`src/rtl/wb_stage.sv`:
```
// wb_stage: writeback stage feeding the register file; retires ALU results and
// waits for multi-cycle load responses, extracting and extending load data.
module wb_stage #(
    parameter int XLEN  = 64,
    parameter int CNT_W = 64
) (
    input  logic             clk,
    input  logic             reset,
    input  logic             in_valid,
    output logic             in_ready,
    input  logic             in_reg_write,
    input  logic [4:0]       in_rd,
    input  logic             in_is_load,
    input  logic [2:0]       in_funct3,
    input  logic [2:0]       in_addr_lo,
    input  logic [XLEN-1:0]  in_result,
    input  logic             flush,
    input  logic             mem_rsp_valid,
    input  logic [63:0]      mem_rsp_data,
    output logic             reg_write,
    output logic [4:0]       rd,
    output logic [XLEN-1:0]  write_data,
    output logic             wb_valid,
    output logic             ld_pend,
    output logic [4:0]       ld_pend_rd,
    output logic             load_err,
    output logic [CNT_W-1:0] retire_count
);
    typedef enum logic {IDLE, WAIT} state_t;
    state_t state, state_nxt;
    logic accept;
    logic [4:0] ld_rd;
    logic [2:0] ld_f3, ld_off;
    logic ld_regw;
    logic [7:0] b;
    logic [15:0] h;
    logic [31:0] w;
    logic [XLEN-1:0] ld_data;

    assign in_ready   = state == IDLE;
    assign accept     = in_valid & in_ready & ~flush;
    assign ld_pend    = state == WAIT;
    assign ld_pend_rd = ld_pend ? ld_rd : 5'd0;

    // Lane selects: low offset bits below the access size are ignored.
    assign b = mem_rsp_data[{ld_off, 3'b000} +: 8];
    assign h = mem_rsp_data[{ld_off[2:1], 4'b0000} +: 16];
    assign w = mem_rsp_data[{ld_off[2], 5'b00000} +: 32];

    always_comb begin
        ld_data = '0;
        case (ld_f3)
            3'b000: ld_data = {{(XLEN-8){b[7]}}, b};
            3'b001: ld_data = {{(XLEN-16){h[15]}}, h};
            3'b010: ld_data = {{(XLEN-32){w[31]}}, w};
            3'b011: ld_data = mem_rsp_data;
            3'b100: ld_data = {{(XLEN-8){1'b0}}, b};
            3'b101: ld_data = {{(XLEN-16){1'b0}}, h};
            3'b110: ld_data = {{(XLEN-32){1'b0}}, w};
            default: ld_data = '0;
        endcase
    end

    always_comb begin
        state_nxt = state;
        if (state == IDLE && accept && in_is_load) state_nxt = WAIT;
        if (state == WAIT && mem_rsp_valid) state_nxt = IDLE;
    end

    always_ff @(posedge clk or posedge reset)
        if (reset) state <= IDLE;
        else state <= state_nxt;

    always_ff @(posedge clk or posedge reset) begin
        if (reset) begin
            reg_write    <= 1'b0;
            rd           <= '0;
            write_data   <= '0;
            wb_valid     <= 1'b0;
            load_err     <= 1'b0;
            ld_rd        <= '0;
            ld_f3        <= '0;
            ld_off       <= '0;
            ld_regw      <= 1'b0;
            retire_count <= '0;
        end else begin
            wb_valid  <= 1'b0;
            reg_write <= 1'b0;
            load_err  <= 1'b0;
            if (accept && !in_is_load) begin
                wb_valid   <= 1'b1;
                reg_write  <= in_reg_write && in_rd != 5'd0;
                rd         <= in_rd;
                write_data <= in_result;
            end else if (state == WAIT && mem_rsp_valid) begin
                wb_valid   <= 1'b1;
                reg_write  <= ld_regw && ld_rd != 5'd0;
                rd         <= ld_rd;
                write_data <= ld_data;
                load_err   <= ld_f3 == 3'b111;
            end
            if (accept && in_is_load) begin
                ld_rd   <= in_rd;
                ld_f3   <= in_funct3;
                ld_off  <= in_addr_lo;
                ld_regw <= in_reg_write;
            end
            if (wb_valid) retire_count <= retire_count + 1'b1;
        end
    end
endmodule

```
`config.mk`:
```
export PLATFORM = asap7
export DESIGN_NAME = wb_stage
export DESIGN_NICKNAME = d
export VERILOG_FILES = /design/src/rtl/wb_stage.sv
export SDC_FILE = /design/constraint.sdc
export NUM_CORES = 1
export LEC_CHECK = 0
export BUFFER_PORTS_ARGS = -buffer_cell BUFx2_ASAP7_75t_R
export CORE_ASPECT_RATIO = 0.7
export CORE_MARGIN = 2
export CORE_UTILIZATION = 50
export CORNER = TC
export CTS_CLUSTER_DIAMETER = 8
export CTS_CLUSTER_SIZE = 25
export DETAILED_ROUTE_END_ITERATION = 16
export PLACE_DENSITY = 0.78
export SLEW_MARGIN = 5
export SYNTH_ARGS = -nofsm -noshare
export SYNTH_HDL_FRONTEND = slang
export SYNTH_SLANG_ARGS = --single-unit
```
`constraint.sdc`:
```
# times in ps, capacitances in fF
create_clock -name clk -period 1070 [get_ports clk]
set_clock_uncertainty 20 [all_clocks]
set_input_delay 107 -clock clk [delete_from_list [all_inputs] [get_ports clk]]
set_output_delay 107 -clock clk [all_outputs]
set_load 3 [all_outputs]
```
==> results of run 1 <==
-- per-layer routing --
metal  track usage, %  share of wire [%]
M2               24.6                 33
M3               19.7                 43
M4               6.01                 16
M5               5.84                8.1
M6                  0                  0
M7                  0                  0
-- sequential cells by signal, indices dropped and copies added (netlist names) --
name / count
load_err: 1
ld_off: 3
ld_pend: 1
retire_count: 64
ld_rd: 5
wb_valid: 1
reg_write: 1
ld_regw: 1
rd: 5
ld_f3: 3
write_data: 64
-- cells in the mapped netlist (2+ instances only) --
master / number / area (um^2)
XNOR2x1: 2 / 0.350
INVx1: 158 / 6.91
OA211x2: 22 / 2.57
NAND2x1: 9 / 0.787
OAI21x1: 15 / 1.75
XNOR2x2: 43 / 6.90
AO32x1: 18 / 2.10
NOR2x1: 8 / 0.700
AND3x1: 9 / 0.787
OR5x1: 7 / 0.816
DFFASRHQNx1: 149 / 56.5
OR2x2: 28 / 2.45
AO22x1: 13 / 1.71
OA22x2: 5 / 0.729
BUFx2: 53 / 3.86
OR3x1: 36 / 3.15
AND2x2: 91 / 7.96
OA222x2: 32 / 5.60
OA21x2: 66 / 6.74
OR4x2: 2 / 0.233
AO222x2: 7 / 1.22
AOI21x1: 2 / 0.233
BUFx6f: 2 / 0.292
OR4x1: 12 / 1.22
AO221x1: 12 / 1.75
AO21x1: 88 / 7.70
-- power groups by stage --
| stage | logic [uW] | registers [uW] | clock network [uW] |
|---|---|---|---|
| 2_1_floorplan | 351 | 236 | 0 |
| 3_3_place_gp | 433 | 247 | 0 |
| 3_5_place_dp | 436 | 248 | 0 |
| 4_1_cts | 437 | 245 | 158 |
| 5_1_grt | 456 | 248 | 164 |
| 6_report | 438 | 246 | 158 |
-- stage by stage --
stage | hold slack, ps | utilization (%)
2_1_floorplan | 39.4 | -
3_3_place_gp | 42.8 | 62.3
3_5_place_dp | 42.9 | 62.3
4_1_cts | 16.0 | 64.9
5_1_grt | 14.0 | 64.9
6_report | 19.7 | 64.9
-- worst min-delay path by stage --
stage	start	end	cells past startpoint
6_report	in_result[15]	write_data[15]	2
5_1_grt	in_result[15]	write_data[15]	2
4_1_cts	in_result[15]	write_data[15]	2
3_5_place_dp	retire_count[30]	retire_count[30]	1
3_3_place_gp	retire_count[30]	retire_count[30]	1
2_1_floorplan	retire_count[30]	retire_count[30]	1
-- worst reg2reg max path, stage by stage, from the launching register on --
cell         delay [ps]
DFFASRHQNx1          92
INVx1                50
OR3x1                50
OR2x2                89
NAND2x1             260
OA222x2              81
-- kinds of logic (layout without fill, tap and decap cells) --
kind of cell | count (synthesis) | after routing | share of synthesized area (%)
other cells | 1 | 149 | 0.0347
compound gates | 282 | 282 | 25.7
xor+xnor | 46 | 46 | 5.87
simple gates | 207 | 207 | 14.9
buf+inv | 213 | 481 | 8.77
flops | 149 | 149 | 44.8
-- layout make-up --
| class | instances | area [um^2] |
|---|---|---|
| fillers | 1277 | 85.9 |
| multi-input cells | 535 | 58.6 |
| flip-flops and latches | 149 | 56.5 |
| repair buffers | 291 | 21.3 |
| inverters | 158 | 6.95 |
| tie cells | 149 | 6.52 |
| clock buffers | 18 | 3.57 |
| clock inverters | 14 | 2.87 |
| well taps | 96 | 2.80 |
==> flow_summary_export.csv, run 1 <==
group,metric,value,unit
yosys,syn-cell-area,126,um^2
global_route,grt_usage,11.3,%
power,pwr-share-clk,18.7,%
yosys,synth_cells,898,
cells_and_area,final_common_cell,"BUFx2",
sta,tightest_slew,318,ps
sta,setup_viol,0,
yosys,synth_warnings,1,
cells_and_area,drive_above_1_share,47.6,%
cells_and_area,nets,1447,
floorplanning,start_util,51.5,%
placement,dpl_cell_area,153,um^2
placement,dp_cells,1378,
worst_setup_path,r2r_start,"ld_pend",
power,switching_share,39.2,%
clocking,cts_sinks,149,
clocking,cts_inserted_buffers,17,
routing,drcViolationCount,0,
routing,dr_total_vias,10600,
yosys,ys_ff_latch,149,
clocking,cts-root-buf,"BUFx4",
min_path,min_path_type,"input port to register",
sta,worst_slack,406,ps
worst_setup_path,crit_required,1116,ps
global_route,grt_overflow,0,
floorplanning,die-area,397,um^2
global_route,grt_pass1_wl,5620,um
routing,drt_first_pass_iters,4,
floorplanning,die_y,17.3,um
worst_setup_path,worst-path-buf-inv,1,
global_route,grt_max_degree,82,
sta,min_period_over_period,62.1,%
floorplanning,rows,48,
worst_setup_path,critPathKind,"register to register",
worst_setup_path,worst_ep_arrival_time,710,ps
clocking,postCtsSetupBuffers,0,
yosys,synth_area_per_cell,0.140,um^2
worst_setup_path,crit_end,"write_data[53]",
yosys,synthArstFlopShare,100,%
routing,drt_iter0_markers,321,
power,power_switching,330,uW
cells_and_area,fin_area,159,um^2
clocking,cts.path.max_buffers,2,
status,outcome,"finished, final reports clean",
sta,hold_viol,0,
yosys,yosysUniqueCellTypes,35,
clocking,clock_latency,89,ps
routing,vias_per_cell,7.53,
worst_setup_path,slowest_delay,202,ps
power,p_total,841,uW
cells_and_area,area_growth,26.1,%
sta,rsz0062_at_grt,"no",
worst_setup_path,cp.depth,5,
routing,wl_m4,608,um
clocking,ctsResizeCount,0,
power,leakage,0.118,uW
worst_setup_path,critPathLaunchType,"register",
flow_run,drv_cap,0,
worst_setup_path,r2r-end,"write_data[53]",
sta,final.setup.tns,0,ps
power,power.density,5290,mW/mm^2
power,combPwrFrac,52.1,%
clocking,cts_tree,"done",
placement,pre_cts_ws,464,ps
power,max-vdd-ir-drop,1.45,mV
routing,routed_wl,3830,um
worst_setup_path,crit_start,"ld_pend",
clocking,clk_pin_slew,19,ps
routing,routedWlPerCell,2.72,um
routing,dr_wl_m3,1640,um
placement,hpwl,2980,um
clocking,cts_hold_buffers,0,
global_route,grt_pass1_vias,9602,
worst_setup_path,r2r_slack,406,ps
cells_and_area,mostFrequentLayoutCells,"288 x BUFx2, 157 x INVx1, 149 x DFFASRHQNx1, 149 x TIEHIx1, 91 x AND2x2",
sta,min_period,664,ps
sta,report.final.slew_viol_count,0,
floorplanning,io_pins,289,
floorplanning,die_w,23.0,um
yosys,yosysSeqAreaShare,44.8,%
routing,m2Wirelength,1270,um
worst_setup_path,slowest_stage,"NAND2x1",
clocking,cts.htree.levels,4,
worst_setup_path,path_max_fanout,72,
worst_setup_path,rr_worst_depth,5,
worst_setup_path,worstPathCellList,"INVx1, OR3x1, OR2x2, NAND2x1, OA222x2",
worst_setup_path,critPathTopFamily,"simple AND/OR/NAND/NOR gates",
cells_and_area,fin_cells,1410,
power,p_int,511,uW
cells_and_area,diodes,0,
floorplanning,core-area,245,um^2
placement,portBuffers,288,
yosys,ys.flop_type,"DFFASRHQNx1",
sta,worst_slew_margin_rel,0.532,%
power,sequentialPowerShare,29.2,%
sta,clock.fmax,1510,MHz
placement,gp_congestion,0.612,
routing,ant_nets,0,
worst_setup_path,worstSetupEndpointType,"register",
Power figures use the tool's default switching activity.
==> run 2: changes to the inputs <==
--- a/config.mk
+++ b/config.mk
@@ -8,12 +8,12 @@
 export BUFFER_PORTS_ARGS = -buffer_cell BUFx2_ASAP7_75t_R
 export CORE_ASPECT_RATIO = 0.7
 export CORE_MARGIN = 2
-export CORE_UTILIZATION = 50
+export CORE_UTILIZATION = 49
 export CORNER = TC
 export CTS_CLUSTER_DIAMETER = 8
 export CTS_CLUSTER_SIZE = 25
 export DETAILED_ROUTE_END_ITERATION = 16
-export PLACE_DENSITY = 0.78
+export PLACE_DENSITY = 0.8
 export SLEW_MARGIN = 5
 export SYNTH_ARGS = -nofsm -noshare
 export SYNTH_HDL_FRONTEND = slang
==> constraint.sdc (replaced) <==
# times in ps, capacitances in fF
create_clock -name clk -period 575 [get_ports clk]
set_clock_uncertainty 20 [all_clocks]
set_input_delay 57.5 -clock clk [delete_from_list [all_inputs] [get_ports clk]]
set_output_delay 57.5 -clock clk [all_outputs]
set_load 3 [all_outputs]
==> run 2 against run 1 <==
First-iteration DRC count increased by 1.9%. Clock power increased by 81%. Sequential power increased by 82%. Non-clock buffer count increased by 177. Fmax increased by 40%. Setup slack got worse by 310 ps. Worst hold slack got worse by 15 ps. Via count increased by 8.5%. Utilization increased by 2.7 points. Largest power group unchanged.
==> flow_summary_export.csv, run 2 (synthesized netlist as in run 1, its figures left out) <==
group,metric,value,unit
sta,setup_viol,0,
routing,dr_total_vias,11500,
worst_setup_path,path_max_fanout,9,
routing,m2Wirelength,1200,um
cells_and_area,fin_cells,1587,
floorplanning,start_util,49.9,%
worst_setup_path,worstSetupEndpointType,"register",
clocking,cts.htree.levels,4,
routing,ant_nets,0,
cells_and_area,diodes,0,
floorplanning,die_w,23.2,um
sta,rsz0062_at_grt,"no",
cells_and_area,multiInputGateArea,58.6,um^2
placement,dpl_cell_area,154,um^2
global_route,grt_usage,11.5,%
routing,drt_iter0_markers,327,
clocking,cts_hold_buffers,151,
floorplanning,core-area,253,um^2
placement,gp_congestion,0.625,
power,leakage,0.131,uW
worst_setup_path,worst_ep_arrival_time,520,ps
power,power.density,9370,mW/mm^2
placement,hpwl,3010,um
cells_and_area,fillers,1247,
power,max-vdd-ir-drop,3.19,mV
worst_setup_path,worst-path-buf-inv,0,
clocking,cts_tree,"done",
floorplanning,die_y,17.4,um
power,switching_share,37.8,%
cells_and_area,regArea,56.5,um^2
cells_and_area,final_common_cell,"BUFx2",
clocking,ctsResizeCount,0,
global_route,grt_overflow,0,
cells_and_area,mostFrequentLayoutCells,"457 x BUFx2, 157 x INVx1, 149 x DFFASRHQNx1, 149 x TIEHIx1, 91 x AND2x2",
routing,routed_wl,3970,um
sta,clock.fmax,2110,MHz
clocking,postCtsSetupBuffers,0,
routing,dr_wl_m3,1740,um
sta,tightest_slew,250,ps
worst_setup_path,slowest_stage,"DFFASRHQNx1",
worst_setup_path,path_common_cell,"OR4x1",
clocking,cts_sinks,149,
sta,timing.hold.ws,4.32,ps
status,outcome,"finished, final reports clean",
cells_and_area,finalCoreUtilization,67.6,%
cells_and_area,reg.largest.list,"retire_count (64), write_data (64)",
sta,min_period_over_period,82.5,%
power,p_int,997,uW
worst_setup_path,critPathLaunchType,"register",
routing,vias_per_cell,7.26,
clocking,clk_pin_slew,16,ps
floorplanning,rows,49,
clocking,cts_inserted_buffers,17,
clocking,cts.path.max_buffers,2,
min_path,min_path_type,"input port to register",
floorplanning,io_pins,289,
power,pwr-share-clk,17.8,%
routing,routedWlPerCell,2.50,um
power,power_switching,606,uW
cells_and_area,fin_area,171,um^2
global_route,grt_max_degree,92,
global_route,grt_pass1_wl,5830,um
sta,final.setup.tns,0,ps
power,combPwrFrac,54.3,%
min_path,min-delay-start,"mem_rsp_data[24]",
floorplanning,die-area,404,um^2
sta,worst_slew_margin_rel,21.7,%
worst_setup_path,crit_start,"retire_count[0]",
worst_setup_path,crit_required,621,ps
worst_setup_path,slowest_delay,73,ps
placement,portBuffers,288,
cells_and_area,drive_above_1_share,53.7,%
routing,wl_m4,692,um
global_route,grt_pass1_vias,10300,
placement,dp_cells,1389,
routing,drcViolationCount,0,
sta,hold_viol,0,
cells_and_area,nets,1624,
worst_setup_path,critPathTopFamily,"simple AND/OR/NAND/NOR gates",
worst_setup_path,critPathKind,"register to register",
flow_run,drv_cap,0,
cells_and_area,area_growth,35.6,%
sta,min_period,474,ps
clocking,clock_latency,86,ps
clocking,cts-root-buf,"BUFx4",
sta,report.final.slew_viol_count,0,
routing,drt_first_pass_iters,5,
power,sequentialPowerShare,27.9,%
worst_setup_path,r2r_start,"retire_count[0]",
worst_setup_path,worstPathCellList,"OR4x1, OR3x2, OR4x1, OR2x6, OR4x2, OR5x1, XNOR2x1",
## run 2: per-stage QoR
stage / setup slack [ps] / power, uW
after floorplan: 93.6 / 1090
final: 101 / 1600
after detailed placement: 105 / 1280
after global routing: 93.6 / 1650
after CTS: 104 / 1600
after global placement: 110 / 1270
## run 2: worst paths after layout
kind                       cells after the start                to  slack [ps]
max in group asynchronous                      4         ld_off[1]         366
min in group asynchronous                      3  retire_count[29]          10
min reg2reg                                    1  retire_count[30]          47
max reg2reg                                    7  retire_count[58]         101
max                                            7  retire_count[58]         101
min                                            3    write_data[24]           4
## run 2: per-layer routing
metal,up-vias,global-route usage [%],part of all wire [%]
M5,0,6.18,8.4
M7,-,0,0
M6,0,0,0
M2,6047,24.4,30
M3,1169,20.9,44
M4,209,5.41,17
M1,4103,-,-
## run 2: worst min-delay path, cell delays in order
cell,delay [ps]
BUFx2,17
AO32x1,23
OA21x2,25
## run 2: power by group through the flow
stage / Clock [uW] / Sequential (uW) / Combinational, uW
after global placement: 0 / 450 / 818
after detailed placement: 0 / 452 / 824
after floorplan: 0 / 439 / 652
final: 286 / 448 / 870
after CTS: 286 / 447 / 864
after global routing: 298 / 451 / 905
## run 2: cell type report
cell class / instances / share of cell area [%]
Clock buffer: 22 / 2.49
Clock inverter: 8 / 0.571
Inverter: 158 / 4.07
Multi-Input combinational cell: 535 / 34.2
Sequential cell: 149 / 33.0
Tap cell: 98 / 1.67
Tie cell: 149 / 3.81
Timing Repair Buffer: 468 / 20.1
==> run 3: changes to the inputs <==
--- a/config.mk
+++ b/config.mk
@@ -5,15 +5,16 @@
 export SDC_FILE = /design/constraint.sdc
 export NUM_CORES = 1
 export LEC_CHECK = 0
+export ABC_AREA = 1
 export BUFFER_PORTS_ARGS = -buffer_cell BUFx2_ASAP7_75t_R
 export CORE_ASPECT_RATIO = 0.7
 export CORE_MARGIN = 2
-export CORE_UTILIZATION = 49
+export CORE_UTILIZATION = 50
 export CORNER = TC
 export CTS_CLUSTER_DIAMETER = 8
 export CTS_CLUSTER_SIZE = 25
 export DETAILED_ROUTE_END_ITERATION = 16
-export PLACE_DENSITY = 0.8
+export PLACE_DENSITY = 0.75
 export SLEW_MARGIN = 5
 export SYNTH_ARGS = -nofsm -noshare
 export SYNTH_HDL_FRONTEND = slang
==> constraint.sdc (replaced) <==
# times in ps, capacitances in fF
create_clock -name clk -period 450 [get_ports clk]
set_clock_uncertainty 20 [all_clocks]
set_input_delay 45 -clock clk [delete_from_list [all_inputs] [get_ports clk]]
set_output_delay 45 -clock clk [all_outputs]
set_load 3 [all_outputs]
==> run 3 against run 2 <==
Sequential share of layout area shrank 7.9 points. Via count is 31% higher. Critical path depth increased by 2. Critical endpoint is now write_data[32]. Power grew 55%. Global-route usage rose by 1.0 points. Clock-buffer cell count rose by 4. Die area is 26% higher. Area after synthesis up 35%. Fmax rose by 12%. Cell count rose by 35%. Utilization is 0.21 points lower. Largest power group unchanged. First-iteration DRC count down 4.9%.
==> flow_summary_export.csv, run 3 <==
group,metric,value,unit
routing,routed_wl,5360,um
floorplanning,die_w,26.1,um
yosys,yosysSeqAreaShare,33.1,%
sta,report.final.slew_viol_count,0,
sta,hold_viol,0,
global_route,grt_usage,12.5,%
routing,vias_per_cell,7.04,
clocking,cts.path.max_buffers,2,
clocking,clock_latency,85,ps
worst_setup_path,rr_worst_depth,9,
yosys,synth_top_cell_by_area,"DFFASRHQNx1",
clocking,cts-root-buf,"BUFx8",
routing,drcViolationCount,0,
cells_and_area,mostFrequentLayoutCells,"535 x BUFx2, 223 x NAND2x1, 201 x NOR2x1, 186 x INVx1",
cells_and_area,area_growth,31.6,%
clocking,cts.htree.levels,4,
worst_setup_path,r2r_slack,28,ps
power,power.density,11100,mW/mm^2
worst_setup_path,slowest_delay,90,ps
placement,portBuffers,288,
routing,routedWlPerCell,2.50,um
yosys,ys.flop_type,"DFFASRHQNx1",
sta,rsz0062_at_grt,"no",
sta,min_period_over_period,93.8,%
worst_setup_path,worstPathCellList,"BUFx3, OAI21x1, AOI21x1, OAI21x1, AOI21x1, BUFx6f, NOR3x1, OAI21x1, BUFx2",
worst_setup_path,r2r_start,"ld_off[1]",
global_route,grt_overflow,0,
yosys,yosysTopAreaCellShare,33.1,%
min_path,holdPathStages,5,
cells_and_area,diodes,0,
routing,drt_iter0_markers,311,
worst_setup_path,critPathLaunchType,"register",
worst_setup_path,slowest_stage,"DFFASRHQNx1",
yosys,yosysMostFrequentCell,"NAND2x1",
clocking,cts_tree,"done",
floorplanning,io_pins,289,
worst_setup_path,path_common_cell,"OAI21x1",
sta,setup_viol,0,
flow_run,drv_cap,0,
power,max-vdd-ir-drop,7.29,mV
floorplanning,rows,56,
cells_and_area,nets,2168,
worst_setup_path,critPathKind,"register to register",
global_route,grt_pass1_vias,13800,
placement,gp_congestion,0.608,
cells_and_area,fin_area,225,um^2
yosys,yosysUniqueCellTypes,34,
sta,clock.fmax,2370,MHz
yosys,synth_cells,1364,
sta,worst_slew_margin_rel,41.5,%
routing,ant_nets,0,
yosys,synth_warnings,1,
yosys,synth_commonest_cells,"223 x NAND2x1, 201 x NOR2x1, 187 x INVx1",
yosys,synthTopCellsByArea,"DFFASRHQNx1 33%, NAND2x1 11%, NOR2x1 10%, OAI21x1 7.9%, INVx1 4.8%",
global_route,grt_max_degree,62,
min_path,min_path_type,"input port to register",
clocking,cts_inserted_buffers,17,
yosys,synthArstFlopShare,100,%
placement,dp_cells,1872,
sta,final.setup.tns,0,ps
clocking,cts_sinks,149,
routing,dr_total_vias,15100,
sta,min_period,422,ps
worst_setup_path,worstSetupEndpointType,"register",
global_route,grt_pass1_wl,7960,um
min_path,hold_end,"write_data[5]",
status,outcome,"finished, final reports clean",
floorplanning,start_util,51.2,%
placement,hpwl,4090,um
yosys,syn-cell-area,171,um^2
worst_setup_path,worst_ep_arrival_time,459,ps
routing,drt_first_pass_iters,4,
clocking,clk_pin_slew,13,ps
power,p_total,2490,uW
worst_setup_path,r2r-end,"write_data[32]",
cells_and_area,fin_cells,2147,
yosys,ys_ff_latch,149,
floorplanning,die-area,508,um^2
worst_setup_path,path_max_fanout,37,
floorplanning,die_y,19.5,um
cells_and_area,reg.largest.list,"retire_count (64), write_data (64)",
worst_setup_path,crit_required,487,ps
sta,tightest_slew,187,ps
placement,dpl_cell_area,200,um^2
yosys,synth_area_per_cell,0.125,um^2
min_path,min-delay-start,"in_result[5]",
worst_setup_path,worst-path-buf-inv,3,
cells_and_area,final_common_cell,"BUFx2",
worst_setup_path,critPathTopFamily,"buffers and inverters",
cells_and_area,drive_above_1_share,35.9,%
power,leakage,0.165,uW
floorplanning,core-area,333,um^2
[run 3: cell count changes in the layout (fill, tap and decap cells not counted), moves of 26 or more]
cell	delta
NAND2x1	+214
NOR2x1	+193
OAI21x1	+101
BUFx2	+78
AOI21x1	+59
AND2x2	-51
XOR2x2	+47
XNOR2x2	-43
NOR3x1	+41
OA222x2	-32
INVx1	+29
OR3x1	-29
OA21x2	-28
OR2x2	-26
[run 3: through the flow]
step           util (%)  hold WS (ps)  setup slack (ps)
2_1_floorplan         -          32.2               101
3_3_place_gp       60.0          50.3              79.1
3_5_place_dp       60.0          51.0              71.4
4_1_cts            67.4         0.188              55.4
5_1_grt            67.4         0.677              24.2
6_report           67.4          3.06              28.0
[run 3: timing repair]
action,4_1_cts,5_1_grt
endpoints found under the hold margin,141,9
endpoints found under the setup margin,0,0
hold buffers,241,2
resized for setup,0,0
setup buffers,0,0
[run 3: logic make-up after synthesis]
group,Yosys count,synth area share [%]
XOR/XNOR,48,4.51
other,1,0.0256
buffers and inverters,259,7.94
AO/OA/AOI/OAI,355,23.9
AND/OR/NAND/NOR,552,30.6
flip-flops,149,33.1
[run 3: metal layers]
layer  vias to the layer above  track usage (%)  wire (um)
M1                        5528                -          -
M2                        7994             27.7       1800
M3                        1299             22.5       2320
M4                         281             6.31        844
M5                           4             5.58        399
M6                           0                0          0
M7                           -                0          0
[run 3: layout make-up]
cell class                      instances  area [um^2]
Clock buffer                           26         6.50
Clock inverter                          6        0.496
Fill cell                            1709          109
Inverter                              191         8.47
Multi-Input combinational cell        955          101
Sequential cell                       149         56.5
Tap cell                              112         3.27
Tie cell                              149         6.52
Timing Repair Buffer                  559         42.2
[run 3: power breakdown]
part / leakage, uW / switching (uW) / internal [uW] / total [uW]
Combinational: 0.131 / 874 / 592 / 1470
Clock: 0.0105 / 179 / 304 / 483
Sequential: 0.0236 / 68.1 / 475 / 543
Total: 0.165 / 1120 / 1370 / 2490
[run 3: worst reg2reg max path, stage delays in order (launching register included)]
cell and delay [ps]:
DFFASRHQNx1 90, BUFx3 49, OAI21x1 23, AOI21x1 18, OAI21x1 18, AOI21x1 24
BUFx6f 33, NOR3x1 87, OAI21x1 17, BUFx2 20
[run 3: worst max-delay path by stage]
stage               from             end  slack [ps]  cells after the start
2_1_floorplan    ld_pend  write_data[17]         101                      8
3_3_place_gp   ld_off[1]  write_data[34]          79                      8
3_5_place_dp   ld_off[1]  write_data[39]          71                      8
4_1_cts        ld_off[1]  write_data[32]          55                      9
5_1_grt        ld_off[1]  write_data[34]          24                      9
6_report       ld_off[1]  write_data[32]          28                      9
